==> config.mk <==
export PLATFORM = ihp-sg13g2
export DESIGN_NAME = seq_shift_logic_unit
export DESIGN_NICKNAME = d
export VERILOG_FILES = /design/src/rtl/shift_logic_pkg.sv /design/src/rtl/shift_step.sv /design/src/rtl/seq_shift_logic_unit.sv
export SDC_FILE = /design/constraint.sdc
export NUM_CORES = 1
export LEC_CHECK = 0
export BUFFER_PORTS_ARGS = -buffer_cell sg13g2_buf_2
export CORE_MARGIN = 17
export CORE_UTILIZATION = 45
export DETAILED_ROUTE_END_ITERATION = 8
export GPL_TIMING_DRIVEN = 1
export PLACE_DENSITY_LB_ADDON = 0.2
export RECOVER_POWER = 50
export SYNTH_ARGS = -nofsm -noshare
export SYNTH_HDL_FRONTEND = slang
export SYNTH_SLANG_ARGS = --single-unit
==> constraint.sdc <==
create_clock -name clk -period 1.3 [get_ports clk]
set_input_delay 0.26 -clock clk [delete_from_list [all_inputs] [get_ports clk]]
set_output_delay 0.26 -clock clk [all_outputs]
set_load 0.01 [all_outputs]
==> src/rtl/shift_logic_pkg.sv <==
// Shared opcode/state enums for the sequential shift/logic unit.
// Rotate support follows SEQ_SHIFT_LOGIC_ROTATE_EN.
package shift_logic_pkg;

   typedef enum logic [2:0] {
      OP_AND = 3'd0,
      OP_OR  = 3'd1,
      OP_XOR = 3'd2,
      OP_NOT = 3'd3,
      OP_LSL = 3'd4,
      OP_LSR = 3'd5,
      OP_ASR = 3'd6,
      OP_ROL = 3'd7
   } op_e;

   typedef enum logic [1:0] {
      IDLE = 2'd0,
      EXEC = 2'd1,
      DONE = 2'd2
   } state_e;

   // Opcodes that take the one-bit-per-cycle EXEC path
   function automatic logic is_seq_op(input op_e op);
      case (op)
         OP_LSL, OP_LSR, OP_ASR: is_seq_op = 1'b1;
`ifdef SEQ_SHIFT_LOGIC_ROTATE_EN
         OP_ROL:                 is_seq_op = 1'b1;
`endif
         default:                is_seq_op = 1'b0;
      endcase
   endfunction

endpackage

==> src/rtl/shift_step.sv <==
// Combinational single-bit shift/rotate stage; o_bit is the bit that leaves the word.
// ROL is only present when SEQ_SHIFT_LOGIC_ROTATE_EN is defined.
module shift_step
   import shift_logic_pkg::*;
#(
   parameter int unsigned WIDTH = 8
) (
   input  logic [WIDTH-1:0] i_value,
   input  logic [2:0]       i_op,
   output logic [WIDTH-1:0] o_value,
   output logic             o_bit
);

   always_comb begin
      o_value = i_value;
      o_bit   = 1'b0;
      case (op_e'(i_op))
         OP_LSL: begin
            o_value = {i_value[WIDTH-2:0], 1'b0};
            o_bit   = i_value[WIDTH-1];
         end
         OP_LSR: begin
            o_value = {1'b0, i_value[WIDTH-1:1]};
            o_bit   = i_value[0];
         end
         OP_ASR: begin
            o_value = {i_value[WIDTH-1], i_value[WIDTH-1:1]};
            o_bit   = i_value[0];
         end
`ifdef SEQ_SHIFT_LOGIC_ROTATE_EN
         OP_ROL: begin
            o_value = {i_value[WIDTH-2:0], i_value[WIDTH-1]};
            o_bit   = i_value[WIDTH-1];
         end
`endif
         default: begin
            o_value = i_value;
            o_bit   = 1'b0;
         end
      endcase
   end

endmodule

==> src/rtl/seq_shift_logic_unit.sv <==
// Multi-cycle logic/shift unit: one-cycle bitwise ops, shifts at one bit per cycle.
// Define SEQ_SHIFT_LOGIC_ROTATE_EN to make op 111 a rotate-left; otherwise it passes a through.
module seq_shift_logic_unit
   import shift_logic_pkg::*;
#(
   parameter int unsigned WIDTH = 8,
   parameter int unsigned SHW   = $clog2(WIDTH + 1)
) (
   input  logic             clk,
   input  logic             rst_n,
   input  logic             in_valid,
   output logic             in_ready,
   input  logic [2:0]       op,
   input  logic [WIDTH-1:0] a,
   input  logic [WIDTH-1:0] b,
   input  logic [SHW-1:0]   shamt,
   output logic             out_valid,
   input  logic             out_ready,
   output logic [WIDTH-1:0] result,
   output logic             carry,
   output logic             zero,
   output logic             busy
);

   state_e           r_state;
   logic [2:0]       r_op;
   logic [WIDTH-1:0] r_val;
   logic [SHW-1:0]   r_cnt;
   logic [WIDTH-1:0] r_result;
   logic             r_carry;
   logic             r_zero;
   logic             r_out_valid;
   logic             r_busy;
   logic             r_in_ready;

   logic [SHW-1:0]   w_n;
   logic             w_seq;
   logic [WIDTH-1:0] w_imm_res;
   logic [WIDTH-1:0] w_step_val;
   logic             w_step_bit;

   assign w_n   = (shamt > SHW'(WIDTH)) ? SHW'(WIDTH) : shamt;
   assign w_seq = is_seq_op(op_e'(op));

   // Single-cycle result: logic ops, zero-length shifts and the disabled rotate all land here
   always_comb begin
      w_imm_res = a;
      case (op_e'(op))
         OP_AND:  w_imm_res = a & b;
         OP_OR:   w_imm_res = a | b;
         OP_XOR:  w_imm_res = a ^ b;
         OP_NOT:  w_imm_res = ~a;
         default: w_imm_res = a;
      endcase
   end

   shift_step #(.WIDTH(WIDTH)) u_step (
      .i_value (r_val),
      .i_op    (r_op),
      .o_value (w_step_val),
      .o_bit   (w_step_bit)
   );

   always_ff @(posedge clk) begin
      if (!rst_n) begin
         r_state     <= IDLE;
         r_op        <= 3'd0;
         r_val       <= '0;
         r_cnt       <= '0;
         r_result    <= '0;
         r_carry     <= 1'b0;
         r_zero      <= 1'b1;
         r_out_valid <= 1'b0;
         r_busy      <= 1'b0;
         r_in_ready  <= 1'b1;
      end else begin
         case (r_state)
            IDLE: begin
               if (in_valid && r_in_ready) begin
                  r_op       <= op;
                  r_in_ready <= 1'b0;
                  r_busy     <= 1'b1;
                  if (w_seq && (w_n != '0)) begin
                     r_val   <= a;
                     r_cnt   <= w_n;
                     r_state <= EXEC;
                  end else begin
                     r_result    <= w_imm_res;
                     r_carry     <= 1'b0;
                     r_zero      <= (w_imm_res == '0);
                     r_out_valid <= 1'b1;
                     r_state     <= DONE;
                  end
               end
            end
            EXEC: begin
               r_val <= w_step_val;
               r_cnt <= r_cnt - SHW'(1);
               if (r_cnt == SHW'(1)) begin
                  r_result    <= w_step_val;
                  r_carry     <= w_step_bit;
                  r_zero      <= (w_step_val == '0);
                  r_out_valid <= 1'b1;
                  r_state     <= DONE;
               end
            end
            DONE: begin
               if (out_ready) begin
                  r_out_valid <= 1'b0;
                  r_busy      <= 1'b0;
                  r_in_ready  <= 1'b1;
                  r_state     <= IDLE;
               end
            end
            default: r_state <= IDLE;
         endcase
      end
   end

   assign in_ready  = r_in_ready;
   assign out_valid = r_out_valid;
   assign result    = r_result;
   assign carry     = r_carry;
   assign zero      = r_zero;
   assign busy      = r_busy;

endmodule
==> results of run 1 <==
-- synthesized netlist by cell type, drive strengths merged --
master	number
nand3b	4
tiehi	1
nor3	11
nand4	1
nor2	52
a22oi	18
a21o	4
or4	2
inv	19
or2	1
dfrbpq	30
and4	1
and3	2
nor2b	10
nor4	2
a21oi	36
mux2	8
o21ai	25
a221oi	4
nand2b	8
nand2	28
nand3	3
xnor2	1
and2	6
or3	21
buf	22
-- sequential cells by signal, summed over array words and instances, names as in the netlist --
signal	count
busy	1
carry	1
in_ready	1
out_valid	1
r_cnt	4
r_op	3
r_state	2
r_val	8
result	8
zero	1
-- timing repair --
| action | 4_1_cts | 5_1_grt |
|---|---|---|
| endpoints found under the hold margin | 0 | 0 |
| gates resized for setup | 0 | 5 |
| setup buffers | 0 | 3 |
| setup endpoints to repair | 0 | 6 |
-- through the flow --
stage,setup slack (ns),power [mW]
after global routing,-0.0103,2.62
after detailed placement,-0.0937,2.00
after global placement,-0.0738,1.99
after floorplan,0.155,1.81
after CTS,0.0355,2.50
final,0.0457,2.48
-- layer usage --
layer / vias up / share of wire [%] / global-route usage, %
Metal5: - / 0 / 0
Metal4: 0 / 3.0 / 0.0266
Metal3: 42 / 47 / 12.8
Metal2: 1131 / 50 / 18.3
Metal1: 1343 / - / -
-- critical path, delay by kind of cell, from the launching register on --
family,cells,cell delay (ns)
flip-flops,1,0.21
buffers and inverters,1,0.09
AND/OR/NAND/NOR,1,0.17
AO/OA/AOI/OAI,4,0.50
XOR/XNOR,1,0.14
-- kinds of logic after synthesis --
logic type / after synthesis / share of synthesized area [%]
compound gates: 87 / 19.6
xor+xnor: 1 / 0.330
buf+inv: 41 / 11.8
flops: 30 / 33.4
mux: 8 / 3.34
other cells: 1 / 0.165
simple gates: 152 / 31.4
-- final timing paths --
kind	from	slack, ns	depth (start not counted)	end
min	rst_n	0.20	2	in_ready$_SDFFE_PN1P_
min reg2reg	result[7]$_SDFFE_PN0P_	0.30	2	result[7]$_SDFFE_PN0P_
max reg2reg	r_op[1]$_SDFFE_PN0P_	0.05	7	zero$_SDFFE_PN1P_
max	r_op[1]$_SDFFE_PN0P_	0.05	7	zero$_SDFFE_PN1P_
-- where the power goes --
part | internal [mW] | switching [mW]
sequential | 1.36 | 0.0460
clock | 0.257 | 0.236
combinational | 0.273 | 0.311
total | 1.89 | 0.593
-- final cells by class --
class	count	area share, %
tie	30	4.12
timing repair buffer	102	17.6
sequential	30	27.9
multi-input combinational	248	45.6
inverter	19	2.20
clock buffer	9	2.47
clock inverter	2	0.206
==> impl_metrics.yaml, run 1 <==
worst_setup_path:
  path_class: "flip-flop to flip-flop"
  slowest_stage: "dfrbpq_2"
  cp_max_fo: 8
  startpoint_type: "flip-flop"
  max_stage_delay_ns: 0.21
  crit_top_cell: "o21ai_1"
  critPathCaptureType: "flip-flop"
  path_cells: "buf_8, xnor2_1, o21ai_1, a22oi_1, nor3_1, a221oi_1, o21ai_1"
  critPathArrivalTime_ns: 1.34
  crit_required_ns: 1.39
clock_network:
  clock-sinks: 30
  root_buffer: "buf_4"
  clk_path_buf_depth: 2
  cts_tree: "built"
  numCtsBuffers: 9
  clkTransAtPathRegs_ns: 0.04
  htreeDepth: 3
  clock_latency_ns: 0.22
  postCtsHoldBufs: 0
yosys:
  yosys.area.top_type: "dfrbpq_1"
  synth_cells: 320
  synth_top_area_share_pct: 33.4
  yosysSeqAreaShare_pct: 33.4
  syn_avg_cell_area_um2: 13.8
  yosysUniqueCellTypes: 37
  ys_ff_latch: 30
  synth_warnings: 1
  synthesis.area_um2: 4400
  ys_top_cells_by_area: "dfrbpq_1 (33%), nor2_1 (8.6%), a21oi_1 (7.2%), or3_1 (5.5%), o21ai_1 (5.2%)"
routing:
  wl_metal4_um: 274
  vias: 2516
  first_pass_iters: 4
  wl_metal2_mm: 4.60
  drtAntennaViolNets: 0
  wl_per_cell_um: 20.8
  via_per_inst: 5.72
  drc: 0
  drt-initial-drc-count: 235
  wl_mm: 9.17
  wl_metal3_mm: 4.29
global_routing:
  grt_pass1_wl_mm: 15.3
  antenna_found_initial: 0
  grt_max_degree: 9
  grt_usage_pct: 7.61
  overflow: 0
  grt_pass1_vias: 2627
die:
  die_area_um2: 17700
  fp.coreArea_um2: 9300
  die_y_um: 133
  die_w_um: 133
  row_count: 25
  taps: 0
  pin_count: 40
  start_util_pct: 47.4
cells_and_area:
  drive_gt1_share_pct: 15.0
  final_cell_mix: "buf_1 (57), nor2_1 (52), buf_2 (37)"
  layoutNonFillerInstCount: 440
  utilization_pct: 56.8
  final_common_cell: "buf_1"
  fillCellCount: 561
  regArea_um2: 1470
  design_area_um2: 5290
  multi_input_area_um2: 2410
  fin_nets: 467
  syn2layout_area_growth_pct: 20.0
  diodes: 0
timing:
  drv_fanout: 0
  setup_viol: 0
  holdWs_ns: 0.199
  worstMarginPinSlew_ns: 0.209
  slew_viol_final: 0
  fin_worst_skew_ns: 0.00713
  final_hold_viol_count: 0
  period_minus_slack_ns: 1.25
  max_freq_mhz: 797
  slew_headroom_pct: 91.7
  tns_ns: 0
  min_period_over_period_pct: 96.5
place:
  io_buffer_count: 39
  dpl.hpwl_mm: 7.50
  place_congestion: 0.519
  dp_cells: 426
  dpl_cell_area_um2: 5140
hold_path:
  min_path_type: "primary input to flip-flop"
outcome:
  status: "completed"
power:
  irDropWorstVdd_mv: 4.42
  p_leak_nw: 270
  p_per_area_nw_per_um2: 470
run:
  maxCapViolCount: 0
Power figures use the tool's default switching activity.
==> run 2, diff against run 1 <==
--- a/config.mk
+++ b/config.mk
@@ -7,7 +7,7 @@
 export LEC_CHECK = 0
 export BUFFER_PORTS_ARGS = -buffer_cell sg13g2_buf_2
 export CORE_MARGIN = 17
-export CORE_UTILIZATION = 45
+export CORE_UTILIZATION = 50
 export DETAILED_ROUTE_END_ITERATION = 8
 export GPL_TIMING_DRIVEN = 1
 export PLACE_DENSITY_LB_ADDON = 0.2
==> run 2 against run 1 <==
Compared with the run above:
- via count is essentially flat
- global-route usage grew 0.63 points
- register-to-register slack improved by 0.04 ns
- power shrank 0.18%
==> impl_metrics.yaml, run 2 (synthesized netlist as in run 1, its figures left out) <==
outcome:
  status: "completed"
run:
  maxCapViolCount: 0
die:
  die_area_um2: 16300
  die_w_um: 128
  die_y_um: 128
  taps: 0
  fp.coreArea_um2: 8450
  pin_count: 40
  start_util_pct: 52.1
  row_count: 24
worst_setup_path:
  critPathCaptureType: "flip-flop"
  startpoint_type: "flip-flop"
  rrSetupSlack_ns: 0.08
  cp_max_fo: 7
  crit_required_ns: 1.40
  path_class: "flip-flop to flip-flop"
  critPathArrivalTime_ns: 1.32
timing:
  period_minus_slack_ns: 1.22
  drv_fanout: 0
  fin_worst_skew_ns: 0.00725
  max_freq_mhz: 822
  slew_headroom_pct: 91.6
  worstMarginPinSlew_ns: 0.211
  rsz0062_at_grt: "yes"
  slew_viol_final: 0
  min_period_over_period_pct: 93.5
  setup_viol: 0
  final_hold_viol_count: 0
  tns_ns: 0
cells_and_area:
  design_area_um2: 5220
  diodes: 0
  fin_nets: 462
  fillCellCount: 496
  drive_gt1_share_pct: 15.2
  final_cell_mix: "buf_1 (55), nor2_1 (51), buf_2 (38)"
  layoutNonFillerInstCount: 435
  regArea_um2: 1470
  syn2layout_area_growth_pct: 18.5
  utilization_pct: 61.7
  final_common_cell: "buf_1"
  multi_input_area_um2: 2430
clock_network:
  cts_tree: "built"
  clock-sinks: 30
  htreeDepth: 3
  numCtsBuffers: 9
  root_buffer: "buf_4"
  clkTransAtPathRegs_ns: 0.04
  clock_latency_ns: 0.23
  clk_path_buf_depth: 2
routing:
  vias: 2514
  drtAntennaViolNets: 0
  wl_mm: 9.36
  drt-initial-drc-count: 213
  drc: 0
  first_pass_iters: 4
  wl_per_cell_um: 21.5
  via_per_inst: 5.78
place:
  dpl.hpwl_mm: 7.59
  dp_cells: 420
  dpl_cell_area_um2: 5020
  place_congestion: 0.504
  io_buffer_count: 39
global_routing:
  antenna_found_initial: 0
  overflow: 0
  grt_max_degree: 9
  grt_usage_pct: 8.24
  grt_pass1_vias: 2497
  grt_pass1_wl_mm: 15.1
power:
  irDropWorstVdd_mv: 5.44
  p_leak_nw: 220
  p_per_area_nw_per_um2: 475
hold_path:
  min_path_type: "primary input to flip-flop"
==> run 2: changes by cell type in the layout (fill, tap and decap cells not counted), sizes merged <==
cell | previous run | this run
buf | 111 | 106
==> run 2: final cells by class <==
class / instances / share of cell area [%]
multi-input cells: 248 / 46.6
flip-flops and latches: 30 / 28.2
repair buffers: 97 / 16.1
tie cells: 30 / 4.17
clock buffers: 9 / 2.50
inverters: 19 / 2.23
clock inverters: 2 / 0.209
==> run 2: repair_timing <==
action                     CTS  global route
setup endpoints to repair    1            11
gates resized for setup      0            10
pin swaps                    1             9
hold buffers                 0             0
setup buffers                1             3
==> run 2: per-stage QoR <==
stage | total power [mW] | setup slack [ns] | hold WS [ns]
after global placement | 1.97 | 0.0122 | 0.285
final | 2.48 | 0.0839 | 0.212
after floorplan | 1.81 | 0.155 | 0.291
after CTS | 2.47 | 0.00760 | 0.208
after detailed placement | 1.99 | -0.0228 | 0.290
after global routing | 2.60 | -0.0265 | 0.202
==> run 2: final timing paths <==
path | start | to | depth (start not counted)
setup / recovery | r_state[1]$_SDFFE_PN0P_ | r_cnt[2]$_SDFFE_PN0P_ | 7
hold / removal | rst_n | zero$_SDFFE_PN1P_ | 2
setup reg to reg | r_state[1]$_SDFFE_PN0P_ | r_cnt[2]$_SDFFE_PN0P_ | 7
hold reg to reg | result[7]$_SDFFE_PN0P_ | result[7]$_SDFFE_PN0P_ | 2
==> run 2: power by group <==
| part | switching (mW) | total, mW | internal, mW |
|---|---|---|---|
| clock | 0.235 | 0.492 | 0.257 |
| sequential | 0.0481 | 1.41 | 1.36 |
| combinational | 0.314 | 0.578 | 0.264 |
| total | 0.597 | 2.48 | 1.88 |
==> run 2: per-layer routing <==
metal	vias to the layer above	wire [um]	GRT usage [%]
Metal4	0	279	0.175
Metal2	1133	5550	22.8
Metal5	-	0	0
Metal3	54	3530	11.4
Metal1	1327	-	-
==> run 2: critical path: stages, from the launching register on <==
cell and delay (ns):
dfrbpq_1 0.25, inv_1 0.11, nand2_1 0.11, buf_2 0.14, buf_1 0.15, o21ai_1 0.17, a22oi_1 0.10, nor2_1 0.06
==> run 3, diff against run 2 <==
--- a/config.mk
+++ b/config.mk
@@ -12,6 +12,7 @@
 export GPL_TIMING_DRIVEN = 1
 export PLACE_DENSITY_LB_ADDON = 0.2
 export RECOVER_POWER = 50
+export REMOVE_ABC_BUFFERS = 1
 export SYNTH_ARGS = -nofsm -noshare
 export SYNTH_HDL_FRONTEND = slang
 export SYNTH_SLANG_ARGS = --single-unit
==> run 3 against run 2 <==
Compared with the run above:
- setup slack lost 0.031 ns
- clock power grew 1%
- cell count shrank 0.92%
- core utilization shrank 0.47 points
- count of clock-buffer cells in the layout is the same
- non-clock buffer count shrank 4
- die area is the same
==> impl_metrics.yaml, run 3 (synthesized netlist as in run 1, its figures left out) <==
power:
  power_frac_seq_pct: 56.8
  p_per_area_nw_per_um2: 477
  p_clk_share_pct: 20.2
  finalPower_mw: 2.47
  switching_power_uw: 597
  swShare_pct: 24.2
  internal-power_mw: 1.87
  combPwrFrac_pct: 23.0
  irDropWorstVdd_mv: 4.99
  p_leak_nw: 223
worst_setup_path:
  rrSetupSlack_ns: 0.05
  startpoint_type: "flip-flop"
  critPathCaptureType: "flip-flop"
  critPathArrivalTime_ns: 1.34
  crit_required_ns: 1.40
  path_class: "flip-flop to flip-flop"
  cp_max_fo: 7
timing:
  slew_headroom_pct: 91.2
  rsz0062_at_grt: "yes"
  holdWs_ns: 0.201
  max_freq_mhz: 802
  final_hold_viol_count: 0
  min_period_over_period_pct: 95.9
  slew_viol_final: 0
  drv_fanout: 0
  setup_viol: 0
  worstMarginPinSlew_ns: 0.220
  tns_ns: 0
  period_minus_slack_ns: 1.25
  layout_setup_ws_ns: 0.0529
  fin_worst_skew_ns: 0.00632
global_routing:
  grt_pass1_vias: 2557
  antenna_found_initial: 0
  overflow: 0
  grt_max_degree: 9
  grt_usage_pct: 8.05
  grt_pass1_wl_mm: 14.7
clock_network:
  root_buffer: "buf_4"
  htreeDepth: 3
  clock_latency_ns: 0.22
  postCtsHoldBufs: 0
  cts_tree: "built"
  clkTransAtPathRegs_ns: 0.04
  numCtsBuffers: 9
  clock-sinks: 30
  clk_path_buf_depth: 2
die:
  die_y_um: 128
  taps: 0
  fp.coreArea_um2: 8450
  die_w_um: 128
  die_area_um2: 16300
  pin_count: 40
  row_count: 24
  start_util_pct: 52.1
routing:
  drc: 0
  first_pass_iters: 4
  wl_mm: 9.14
  drt-initial-drc-count: 153
  wl_per_cell_um: 21.2
  drtAntennaViolNets: 0
  via_per_inst: 5.81
  vias: 2504
cells_and_area:
  drive_gt1_share_pct: 14.4
  diodes: 0
  fin_nets: 458
  fillCellCount: 495
  final_cell_mix: "nor2_1 (52), buf_1 (52), a21oi_1 (34), buf_2 (34), tiehi (30)"
  utilization_pct: 61.3
  syn2layout_area_growth_pct: 17.6
place:
  preCtsSetupSlack_ns: -0.0625
  place_congestion: 0.512
  dpl.hpwl_mm: 7.29
  io_buffer_count: 39
run:
  maxCapViolCount: 0
outcome:
  status: "completed"
hold_path:
  min_path_type: "primary input to flip-flop"
-- run 3: path summary, 6_finish.rpt --
| path | startpoint | endpoint | cells after the start |
|---|---|---|---|
| worst max-delay path | r_op[0]$_SDFFE_PN0P_ | zero$_SDFFE_PN1P_ | 7 |
| worst min-delay path | rst_n | zero$_SDFFE_PN1P_ | 2 |
| worst max register to register | r_op[0]$_SDFFE_PN0P_ | zero$_SDFFE_PN1P_ | 7 |
| worst min register to register | result[7]$_SDFFE_PN0P_ | result[7]$_SDFFE_PN0P_ | 2 |
-- run 3: worst max-delay path, stage by stage, from the launching register on --
cell	delay, ns
dfrbpq_1	0.25
buf_4	0.17
nand2b_1	0.08
o21ai_1	0.10
nor3_1	0.12
and4_1	0.19
a221oi_1	0.10
o21ai_1	0.11
-- run 3: per-stage QoR --
step	area (um2)	instances
floorplan	4210	327
global placement	5040	419
detailed placement	5040	419
CTS	5180	430
global route	5180	431
finish	5180	431
-- run 3: area by class of cell --
cell class | instances | area (um2) | share of cell area, %
tie cells | 30 | 218 | 4.21
flip-flops and latches | 30 | 1470 | 28.4
inverters | 19 | 116 | 2.24
multi-input cells | 248 | 2410 | 46.7
clock inverters | 2 | 10.9 | 0.210
clock buffers | 9 | 131 | 2.52
repair buffers | 93 | 815 | 15.7
-- run 3: timing repair --
item	in CTS	in global routing
setup buffers	0	1
gates resized for setup	0	5
endpoints found under the setup margin	0	10
-- run 3: per-layer routing --
metal | GRT usage, % | wire (um)
Metal3 | 13.5 | 4340
Metal5 | 0 | 29
Metal4 | 0 | 367
Metal2 | 19.4 | 4400
-- run 3: power groups by stage --
| stage | clock, mW | sequential, mW | combinational, mW |
|---|---|---|---|
| after floorplan | 0 | 1.42 | 0.306 |
| after global routing | 0.557 | 1.41 | 0.632 |
| after detailed placement | 0 | 1.42 | 0.565 |
| final | 0.499 | 1.40 | 0.569 |
| after global placement | 0 | 1.42 | 0.556 |
| after CTS | 0.511 | 1.40 | 0.570 |
